## src/rtl/mem_port_master.sv

```systemverilog
// Single-port memory master. Requests are registered onto the port, and reads are
// tracked through a two-stage pipe into a response FIFO. The FIFO space is reserved at accept.
module mem_port_master #(
   parameter int ADDR_W    = 14,
   parameter int DATA_W    = 64,
   parameter int RSP_DEPTH = 4
) (
   input  logic              clka,
   input  logic              rsta,
   input  logic              req_valid,
   output logic              req_ready,
   input  logic              req_we,
   input  logic [ADDR_W-1:0] req_addr,
   input  logic [DATA_W-1:0] req_wdata,
   output logic              rsp_valid,
   input  logic              rsp_ready,
   output logic [DATA_W-1:0] rsp_rdata,
   output logic              ena,
   output logic              wea,
   output logic [ADDR_W-1:0] addra,
   output logic [DATA_W-1:0] dina,
   input  logic [DATA_W-1:0] douta,
   output logic              idle
);
   localparam int PW = $clog2(RSP_DEPTH);
   localparam int CW = PW + 1;
   localparam logic [CW:0] DEPTH_OCC = (CW+1)'(RSP_DEPTH);

   typedef struct packed {
      logic              we;
      logic [ADDR_W-1:0] addr;
      logic [DATA_W-1:0] wdata;
   } req_t;

   req_t                           req_in;
   req_t                           port_q;
   logic                           accept;
   logic                           push;
   logic                           pop;
   logic [1:0]                     vld_pipe;   // [0] = s1 read on port, [1] = s2 douta valid
   logic [CW-1:0]                  fifo_count;
   logic [PW-1:0]                  wr_ptr;
   logic [PW-1:0]                  rd_ptr;
   logic [RSP_DEPTH-1:0][DATA_W-1:0] fifo_mem;
   logic [CW:0]                    occupancy;

   assign req_in = '{we: req_we, addr: req_addr, wdata: req_wdata};
   assign accept = req_valid & req_ready;

   // Buffered responses plus reads still in the pipe; admitting only below depth
   // guarantees every read lands in a free FIFO slot.
   assign occupancy = {1'b0, fifo_count}
                    + {{CW{1'b0}}, vld_pipe[0]}
                    + {{CW{1'b0}}, vld_pipe[1]};
   assign req_ready = occupancy < DEPTH_OCC;

   // Memory port: ena pulses for one cycle per accept, the rest holds.
   always_ff @(posedge clka or posedge rsta) begin
      if (rsta) begin
         ena    <= 1'b0;
         port_q <= '0;
      end else begin
         ena <= accept;
         if (accept) port_q <= req_in;
      end
   end

   assign wea   = port_q.we;
   assign addra = port_q.addr;
   assign dina  = port_q.wdata;

   always_ff @(posedge clka or posedge rsta) begin
      if (rsta) vld_pipe <= '0;
      else      vld_pipe <= {vld_pipe[0], accept & ~req_we};
   end

   assign push = vld_pipe[1];
   assign pop  = rsp_valid & rsp_ready;

   always_ff @(posedge clka or posedge rsta) begin
      if (rsta) begin
         fifo_mem <= '0;
      end else if (push) begin
         fifo_mem[wr_ptr] <= douta;
      end
   end

   always_ff @(posedge clka or posedge rsta) begin
      if (rsta) begin
         wr_ptr     <= '0;
         rd_ptr     <= '0;
         fifo_count <= '0;
      end else begin
         if (push) wr_ptr <= wr_ptr + 1'b1;
         if (pop)  rd_ptr <= rd_ptr + 1'b1;
         case ({push, pop})
            2'b10:   fifo_count <= fifo_count + 1'b1;
            2'b01:   fifo_count <= fifo_count - 1'b1;
            default: fifo_count <= fifo_count;
         endcase
      end
   end

   assign rsp_valid = fifo_count != '0;
   assign rsp_rdata = fifo_mem[rd_ptr];
   assign idle      = (vld_pipe == 2'b00) & (fifo_count == '0);

endmodule

```

## config.mk

```make
export PLATFORM = ihp-sg13g2
export DESIGN_NAME = mem_port_master
export DESIGN_NICKNAME = d
export VERILOG_FILES = /design/src/rtl/mem_port_master.sv
export SDC_FILE = /design/constraint.sdc
export NUM_CORES = 1
export LEC_CHECK = 0
export BUFFER_PORTS_ARGS = -buffer_cell sg13g2_buf_1
export CAP_MARGIN = 30
export CORE_ASPECT_RATIO = 2
export CORE_MARGIN = 22
export CORE_UTILIZATION = 43
export CTS_CLUSTER_SIZE = 6
export DETAILED_ROUTE_END_ITERATION = 10
export GPL_ROUTABILITY_DRIVEN = 0
export GPL_TIMING_DRIVEN = 0
export PLACE_DENSITY_LB_ADDON = 0.15
export SLEW_MARGIN = 10
export SYNTH_ARGS = -nofsm -noshare
export SYNTH_HDL_FRONTEND = slang
export SYNTH_SLANG_ARGS = --single-unit
```

## constraint.sdc

```tcl
create_clock -name clka -period 9.7 [get_ports clka]
set_clock_uncertainty 0.05 [all_clocks]
set_input_delay 0.97 -clock clka [delete_from_list [all_inputs] [get_ports clka]]
set_output_delay 0.97 -clock clka [all_outputs]
set_load 0.02 [all_outputs]
```

After elaboration in Yosys (flattened, before gate mapping)
Cells that the tools add are included.
{ "totals": {"ff_bits": 345, "latchBits": 0, "ramBits": 0, "romBits": 0, "in_bits": 147, "output_inout_bits": 147, "word_cells": 40, "mem_count": 0} }
{ "op_classes": {"addsub": 6, "mul": 0, "div_mod_pow": 0, "order_cmp": 4, "eq_ne": 2, "shifts": 0, "n_mux": 6, "bitwise": 5, "n_reduce_logical": 5} }
{ "ops": {"columns": ["operator", "n"], "rows": [
  ["$bwmux W256", 1],
  ["$bmux W64 S2", 1],
  ["$demux W64 S2", 1],
  ["$mux W64", 2],
  ["$lt A2 B3 Y1 const B", 2],
  ["$pmux W3 S2", 1],
  ["$add A2 B1 Y2 const B", 2],
  ["$add A3 B1 Y4", 1],
  ["$add A4 B1 Y4", 1],
  ["$and A1 B1 Y1", 4],
  ["$lt A4 B3 Y1 const B", 1],
  ["$add A3 B1 Y3 const B", 1],
  ["$logic_not A3 Y1", 1],
  ["$reduce_bool A3 Y1", 1],
  ["$sub A3 B1 Y3 const B", 1],
  ["$eq A2 B1 Y1 const B", 1],
  ["$eq A2 B2 Y1 const B", 1],
  ["$ge A2 B1 Y1 const B", 1],
  ["$logic_not A2 Y1", 1],
  ["$reduce_bool A2 Y1", 1],
  ["$logic_and A1 B1 Y1", 1],
  ["$not A1 Y1", 1]
]} }

Logic depth before layout (Yosys ltp)
Gate-level depths: netlist of the first run.
{ "depth": {"word_depth": 5, "mapped_depth": 6, "mapped_depth_nobuf": 3} }

Worst setup path before layout of the first run
No wires, ideal clock.
{ "synth_path": {"kind": "reg-to-output", "startpoint": "register rd_ptr[0]", "endpoint": "output port rsp_rdata[48]", "t_arrival_ps": 856, "t_required_ps": 8680, "slack_ps": 7824, "path_stages_with_launch": 5, "path_buffers": 3, "cell_sequence": "dfrbpq_1 -> buf_1 -> buf_4 -> buf_2 -> mux4_1"} }
{ "synth_between": {"elab_chain_len": 2} }
{ "synth_lines": {"columns": ["element", "line", "source"], "rows": [
  ["start, declared", "43", "logic [PW-1:0] rd_ptr;"],
  ["start signal, assigned", "95", "if (pop) rd_ptr <= rd_ptr + 1'b1;"],
  ["$bmux W64 S2", "105", "assign rsp_rdata = fifo_mem[rd_ptr];"],
  ["$mux W64 (implied by the code)", "105", null],
  ["end, declared", "17", "output logic [DATA_W-1:0] rsp_rdata,"]
]} }
Every way passes these cells. The select of a mux whose other input is x is not followed.

Worst setup path after layout of the first run
{ "layout_path": {"startpoint": "register rd_ptr[1]", "endpoint": "output port rsp_rdata[31]"} }
The elaborated chain is that of the path after synthesis.

==> qor.csv, run 1 <==
stage;metric;value;unit
status;run status;finished, violations left;
status;failing checks;fanout limit;
grt;wire length of the first global-routing pass;82700;um
clock_network;clock transition at the registers of the reported paths;0.02;ns
pwr;VDD IR max;2.20;mV
clock_network;master cell of the clock root buffer;sg13g2_buf_16;
final_layout;signed area change from the synthesized netlist to the final layout;24.9;%
pwr;clock network fraction of total power;27.0;%
detailed_routing;Metal2 wire length;31300;um
flow_run;max-cap violations;0;
timing;Final Hold Fails;0;
grt;antenna violations before repair;0;
grt;largest net degree at the start of global routing;17;
placement;placed instance count;1243;
pwr;reported leakage power;2.04;uW
timing;Max Clock Freq;323;MHz
clock_network;largest buffer count on any clock path;3;
grt;GR Util Metal2;22.1;%
timing;Slew HR;80.1;%
detailed_routing;Vias;8647;
pwr;Cell Pwr Density;191;mW/mm^2
synthesis;portion of the post-synthesis area used by sequential elements;63.4;%
min_path;Hold Crit Class;register to register;
grt;global-route layer with the greatest usage;Metal2;
final_layout;fraction of the core area covered by cells at the end of the flow;54.5;%
final_layout;antenna cell count;0;
timing;max-fanout violation count;1;
critical_path;Worst Setup Path Type;register to primary output;
synthesis;FF+latch count, synth;345;
timing;time the worst path needs with I/O delays and setup;3.10;ns
synthesis;top flip-flop cell by instance count after synthesis;sg13g2_dfrbpq_1;
detailed_routing;detail-routed net length per standard cell;42.5;um
floorplan;overall die width;220;um
critical_path;critical path capture point;rsp_rdata[31];
synthesis;syn nets;984;
synthesis;dominant cells by area after synthesis;sg13g2_dfrbpq_1 (63%), sg13g2_mux2_1 (20%), sg13g2_mux4_1 (9.1%);
clock_network;Skew-Pair Late Insertion Delay;0.31;ns
synthesis;Unique masters post-synth;26;
clock_network;buffer count from post-CTS setup fixing;0;
pwr;total internal power;4910;uW
timing;fin. max-slew vios;0;
critical_path;worst reg2reg endpoint;fifo_mem[53]$_DFFE_PP0P_;
critical_path;reg-to-reg slack, setup;7.64;ns
critical_path;critical register-to-register path startpoint;vld_pipe[1]$_DFF_PP0_;
detailed_routing;routed length on Metal4;260;um
pwr;switching share of power;22.7;%
detailed_routing;post-detailed-route count of antenna-violating nets;0;
timing;RSZ-0062 raised after global routing;no;
placement;post-detail-place hpwl;43800;um
critical_path;first element of the critical path;rd_ptr[1]$_DFFE_PP0P_;
detailed_routing;Metal3 wire length;24800;um
pwr;Comb pwr share;25.5;%
synthesis;count of synthesis-stage warnings from yosys;1;
synthesis;most numerous cell in the Yosys netlist;sg13g2_dfrbpq_1;
pwr;register share of total power;47.5;%
clock_network;clock tree from TritonCTS;done;
floorplan;overall die area;0.0872;sq mm
final_layout;Final nets;1467;
floorplan;Top-Level Pins;294;
synthesis;instance count of the mapped netlist;837;
floorplan;number of standard-cell rows in the floorplan;92;
critical_path;critical path peak fanout;8;
timing;Final Setup Violations;0;
critical_path;Worst EP required;8.68;ns
floorplan;Initial Utilization;43.6;%
timing;accumulated negative setup slack;0;ns
detailed_routing;Total Routed Length;56300;um
final_layout;number of inserted filler cells in the final layout;3008;
grt;global-route track usage on Metal4;0;%
clock_network;CTS resizes;0;
grt;remaining global-route overflow;0;
grt;vias in the first global route;9983;
critical_path;worst-case reg-to-reg path depth;9;
synthesis;synthesized cell area;0.0267;sq mm
clock_network;total CTS buffers;75;
placement;Port Buffers;293;
floorplan;Die Y;396;um
grt;overall track demand over capacity in global routing;8.62;%
detailed_routing;vias per inst;6.53;
clock_network;number of levels in the clock H-tree;4;
detailed_routing;length of the first detailed-routing pass in iterations;4;
final_layout;share of layout cells above drive strength 1;13.4;%
synthesis;library cell occupying the most area in the post-synthesis netlist;sg13g2_dfrbpq_1;
detailed_routing;DRC violation total after the first TritonRoute iteration;394;
synthesis;mean post-synth cell area;31.9;sq um
clock_network;number of clock sinks;345;
synthesis;share of Yosys cell area claimed by the top area cell type;63.4;%
pwr;net switching power;1440;uW
timing;pin slew with the least headroom to its limit;0.499;ns
floorplan;Taps Inserted;0;
grt;Metal3 track demand over resource in global routing;13.2;%
critical_path;data arrival time of the worst path;2.08;ns
detailed_routing;number of DRC violations after detailed routing;0;
timing;portion of the clock cycle consumed by the worst path in the final layout;31.9;%
critical_path;Worst setup SP type;register;
floorplan;Std-Cell Core Area;0.0611;sq mm
synthesis;most numerous cell types in the synthesized netlist;sg13g2_dfrbpq_1 (345), sg13g2_mux2_1 (294), sg13g2_mux4_1 (64);
critical_path;nature of the critical path endpoint;primary output;
clock_network;cts hold-fix bufs;0;
final_layout;final instance count without filler cells;1325;
cells by family after synthesis:
family,count (synthesis),share of synthesized area (%)
muxes,400,32.3
DFF,345,63.4
buffers and inverters,61,3.05
and+or+nand+nor,19,0.687
AOI/OAI and AO/OA,6,0.252
xor gates and xnor gates,6,0.327
worst min-delay path by stage:
| stage | endpoint | slack, ns | cells after the start | from |
|---|---|---|---|---|
| after global routing | vld_pipe[1]$_DFF_PP0_ | 0.21 | 0 | vld_pipe[0]$_DFF_PP0_ |
| final | vld_pipe[1]$_DFF_PP0_ | 0.19 | 0 | vld_pipe[0]$_DFF_PP0_ |
| after global placement | vld_pipe[1]$_DFF_PP0_ | 0.19 | 0 | vld_pipe[0]$_DFF_PP0_ |
| after detailed placement | vld_pipe[1]$_DFF_PP0_ | 0.19 | 0 | vld_pipe[0]$_DFF_PP0_ |
| after floorplan | vld_pipe[1]$_DFF_PP0_ | 0.16 | 0 | vld_pipe[0]$_DFF_PP0_ |
| after CTS | vld_pipe[1]$_DFF_PP0_ | 0.20 | 0 | vld_pipe[0]$_DFF_PP0_ |
registers in the layout, summed over array words and instances (netlist names):
| name | count |
|---|---|
| addra | 14 |
| dina | 64 |
| ena | 1 |
| fifo_count | 3 |
| fifo_mem | 256 |
| rd_ptr | 2 |
| vld_pipe | 2 |
| wea | 1 |
| wr_ptr | 2 |
final cells by class:
class	instances	area [sq um]	area share, %
plain buffers	57	791	2.38
clock buffers	82	3700	11.1
inverters	4	21.8	0.0654
multi-input cells	431	8950	26.9
flip-flops and latches	345	16900	50.7
repair buffers	406	2950	8.85
cells in the final DEF, fill, tap and decap left out, types with 2 or more instances in the layout:
cell type,instances
sg13g2_nand2b_1,2
sg13g2_buf_2,28
sg13g2_and2_1,4
sg13g2_mux4_1,64
sg13g2_xnor2_1,4
sg13g2_o21ai_1,2
sg13g2_buf_1,410
sg13g2_nand2_1,2
sg13g2_a221oi_1,2
sg13g2_buf_8,17
sg13g2_nand3b_1,2
sg13g2_buf_4,9
sg13g2_xor2_1,2
sg13g2_nand3_1,2
sg13g2_dfrbpq_1,345
sg13g2_inv_1,4
sg13g2_mux2_2,42
sg13g2_buf_16,81
sg13g2_mux2_1,294
sg13g2_nor3_1,2
per-layer routing:
metal   up-vias  share of wire, %
Metal1     4439                 -
Metal2     4175                56
Metal3       33                44
Metal4        0              0.46
Metal5        -                 0
critical path: stages, from the launching register on:
cell,delay (ns)
sg13g2_dfrbpq_1,0.17
sg13g2_buf_1,0.09
sg13g2_buf_4,0.12
sg13g2_buf_1,0.30
sg13g2_buf_4,0.22
sg13g2_buf_1,0.38
sg13g2_mux4_1,0.35
sg13g2_buf_1,0.13
power by group through the flow:
stage,sequential [uW],clock [uW],combinational [uW]
after floorplan,3070,0,1120
after global placement,3090,0,1600
after detailed placement,3030,0,1650
after CTS,3030,1730,1660
after global routing,3070,1780,1750
final,3020,1720,1620
stage by stage:
step                      total power (uW)  instance area (sq um)  hold slack [ns]  setup slack, ns
after floorplan                       4180                  26700            0.160             2.66
after global placement                4690                  28800            0.191            0.221
after detailed placement              4690                  29600            0.193             6.88
after CTS                             6420                  33300            0.197             6.51
after global routing                  6610                  33300            0.211             6.41
final                                 6360                  33300            0.191             6.60
Note: power is estimated with default switching activity, not from simulation.
==> run 2, diff against run 1 <==
==> constraint.sdc (replaced) <==
create_clock -name clka -period 2.7 [get_ports clka]
set_clock_uncertainty 0.05 [all_clocks]
set_input_delay 0.27 -clock clka [delete_from_list [all_inputs] [get_ports clka]]
set_output_delay 0.27 -clock clka [all_outputs]
set_load 0.02 [all_outputs]
==> run 2 against run 1 <==
Net effect: the run still ends with fanout limit unresolved; first-iteration DRC count decreased by 15%; clock power grew to 3.6 times the previous value; power rose to 3.6 times the previous value; cell area about the same; clock-buffer cell count unchanged; global-route usage about the same; worst setup slack got worse by 6.3 ns; die area unchanged; largest cell class unchanged; sequential cell count stayed put; combinational power increased to 3.6 times the previous value; via count fell by 0.29%.
==> qor.csv, run 2 (synthesis gave the netlist of run 1 again) <==
stage;metric;value;unit;change
timing;max-fanout violation count;1;;unchanged
grt;wire length of the first global-routing pass;82400;um;was 82,700 um
clock_network;Skew-Pair Late Insertion Delay;0.32;ns;was 0.31 ns
critical_path;cell family contributing the most delay on the critical path;buffers and inverters;;unchanged
clock_network;master cell of the clock root buffer;sg13g2_buf_16;;unchanged
critical_path;worst reg2reg endpoint;fifo_mem[30]$_DFFE_PP0P_;;was fifo_mem[53]$_DFFE_PP0P_
critical_path;critical register-to-register path startpoint;vld_pipe[1]$_DFF_PP0_;;unchanged
critical_path;Worst setup SP type;register;;unchanged
floorplan;overall die width;220;um;unchanged
critical_path;Worst EP required;2.38;ns;was 8.68 ns
status;run status;finished, violations left;;unchanged
final_layout;flip-flop count of the largest register, all copies and words added;256;;unchanged
timing;time the worst path needs with I/O delays and setup;2.44;ns;
critical_path;crit path buf inv count;6;;unchanged
floorplan;Die Y;396;um;unchanged
timing;Max Clock Freq;409;MHz;
critical_path;worst-case reg-to-reg path depth;9;;unchanged
timing;Final Setup Violations;0;;unchanged
detailed_routing;vias per inst;6.51;;was 6.53
final_layout;Finished Cell Area;0.0333;sq mm;about the same
pwr;Cell Pwr Density;685;mW/mm^2;was 191 mW/mm^2
critical_path;nature of the critical path endpoint;primary output;;unchanged
timing;Slew HR;81.8;%;was 80.1%
timing;RSZ-0062 raised after global routing;no;;unchanged
final_layout;antenna cell count;0;;unchanged
floorplan;Top-Level Pins;294;;unchanged
critical_path;data arrival time of the worst path;2.12;ns;was 2.08 ns
status;failing checks;fanout limit;;unchanged
grt;overall track demand over capacity in global routing;8.60;%;was 8.62%
critical_path;critical path capture point;rsp_rdata[23];;was rsp_rdata[31]
floorplan;number of standard-cell rows in the floorplan;92;;unchanged
detailed_routing;number of DRC violations after detailed routing;0;;unchanged
final_layout;Final nets;1467;;unchanged
placement;placed instance count;1243;;unchanged
detailed_routing;length of the first detailed-routing pass in iterations;4;;unchanged
critical_path;CP Cell Sequence;buf_1, buf_4, buf_1, buf_4, buf_1, mux4_1, buf_1;;unchanged
timing;pin slew with the least headroom to its limit;0.456;ns;was 0.499 ns
floorplan;Initial Utilization;43.6;%;unchanged
pwr;VDD IR max;7.17;mV;was 2.20 mV
grt;remaining global-route overflow;0;;unchanged
critical_path;cell count along the critical path;7;;unchanged
clock_network;cts hold-fix bufs;0;;unchanged
placement;Port Buffers;293;;unchanged
final_layout;register containing the most flip-flops in the final layout;fifo_mem;;unchanged
pwr;reported leakage power;2.03;uW;was 2.04 uW
clock_network;buffer count from post-CTS setup fixing;0;;unchanged
detailed_routing;DRC violation total after the first TritonRoute iteration;334;;was 394
final_layout;commonest non-fill, non-tap cells in the layout;sg13g2_buf_1 (410), sg13g2_dfrbpq_1 (345), sg13g2_mux2_1 (294);;unchanged
timing;Final Hold Fails;0;;unchanged
detailed_routing;detail-routed net length per standard cell;42.4;um;was 42.5 um
timing;portion of the clock cycle consumed by the worst path in the final layout;90.5;%;
timing;accumulated negative setup slack;0;ns;unchanged
min_path;Hold Crit Class;primary input to register;;was register to register
final_layout;share of layout cells above drive strength 1;13.5;%;was 13.4%
timing;fin. max-slew vios;0;;unchanged
critical_path;reg-to-reg slack, setup;0.60;ns;was 7.64 ns
grt;vias in the first global route;9984;;was 9,983
grt;antenna violations before repair;0;;unchanged
detailed_routing;Vias;8622;;was 8,647
placement;post-detail-place hpwl;43700;um;was 43,800 um
critical_path;critical path peak fanout;8;;unchanged
clock_network;clock transition at the registers of the reported paths;0.02;ns;about the same
detailed_routing;Total Routed Length;56200;um;was 56,300 um
critical_path;Worst Setup Path Type;register to primary output;;unchanged
floorplan;Taps Inserted;0;;unchanged
final_layout;final instance count without filler cells;1325;;unchanged
grt;largest net degree at the start of global routing;17;;unchanged
final_layout;signed area change from the synthesized netlist to the final layout;24.9;%;about the same
final_layout;fraction of the core area covered by cells at the end of the flow;54.5;%;about the same
clock_network;number of clock sinks;345;;unchanged
critical_path;slowest stage cell, crit path;sg13g2_buf_1;;unchanged
clock_network;CTS resizes;0;;unchanged
placement;post-place instance area;0.0296;sq mm;about the same
flow_run;max-cap violations;0;;unchanged
critical_path;CP peak stage delay;0.38;ns;about the same
final_layout;commonest non-fill, non-tap cell in the layout;sg13g2_buf_1;;unchanged
clock_network;number of levels in the clock H-tree;4;;unchanged
detailed_routing;post-detailed-route count of antenna-violating nets;0;;unchanged
critical_path;most repeated library cell on the critical path;sg13g2_buf_1;;unchanged
clock_network;largest buffer count on any clock path;3;;unchanged
floorplan;overall die area;0.0872;sq mm;unchanged
critical_path;first element of the critical path;rd_ptr[1]$_DFFE_PP0P_;;unchanged
floorplan;Std-Cell Core Area;0.0611;sq mm;unchanged
clock_network;clock tree from TritonCTS;done;;unchanged
clock_network;total CTS buffers;75;;unchanged
[run 2: changes by cell type in the layout (fill, tap and decap cells not counted)]
| cell | before | now |
|---|---|---|
| sg13g2_inv_1 | 4 | 3 |
| sg13g2_inv_4 | 0 | 1 |
[run 2: cell type report]
| cell class | count | area, sq um |
|---|---|---|
| buffer | 57 | 791 |
| timing repair buffer | 406 | 2950 |
| clock buffer | 82 | 3700 |
| sequential | 345 | 16900 |
| inverter | 4 | 27.2 |
| fill | 3069 | 27800 |
| multi-input combinational | 431 | 8950 |
[run 2: per-layer routing]
layer   up-vias  wire length (um)  GRT usage, %
Metal1     4440                 -             -
Metal2     4129             31000          21.9
Metal3       53             24500          13.2
Metal4        0               593        0.0944
Metal5        -                 0             0
[run 2: worst min path at each step]
stage / startpoint / end / slack, ns / cells after the start
final: req_we / vld_pipe[0]$_DFF_PP0_ / 0.07 / 2
after CTS: req_we / vld_pipe[0]$_DFF_PP0_ / 0.05 / 2
after global routing: req_wdata[29] / dina[29]$_DFFE_PP0P_ / 0.05 / 2
after global placement: vld_pipe[0]$_DFF_PP0_ / vld_pipe[1]$_DFF_PP0_ / 0.17 / 0
after floorplan: vld_pipe[0]$_DFF_PP0_ / vld_pipe[1]$_DFF_PP0_ / 0.16 / 0
after detailed placement: vld_pipe[0]$_DFF_PP0_ / vld_pipe[1]$_DFF_PP0_ / 0.18 / 0
[run 2: worst register-to-register path: stages (launching register included)]
cell,delay [ns]
sg13g2_dfrbpq_1,0.23
sg13g2_buf_4,0.13
sg13g2_buf_1,0.21
sg13g2_inv_1,0.07
sg13g2_nor3_1,0.12
sg13g2_buf_4,0.13
sg13g2_buf_1,0.34
sg13g2_buf_8,0.18
sg13g2_buf_1,0.27
sg13g2_mux2_1,0.24
[run 2: power by group]
group / switching (uW) / internal, uW / total (uW)
sequential: 758 / 10100 / 10800
combinational: 2630 / 3200 / 5840
clock: 1780 / 4370 / 6150
total: 5160 / 17700 / 22800
[run 2: stage by stage]
| stage | power (uW) | setup slack, ns | hold WS [ns] |
|---|---|---|---|
| after floorplan | 14900 | 0.675 | 0.160 |
| after global placement | 16700 | -0.277 | 0.173 |
| after detailed placement | 16800 | 0.566 | 0.176 |
| after CTS | 23000 | 0.134 | 0.0496 |
| after global routing | 23700 | 0.0463 | 0.0475 |
| final | 22800 | 0.256 | 0.0712 |
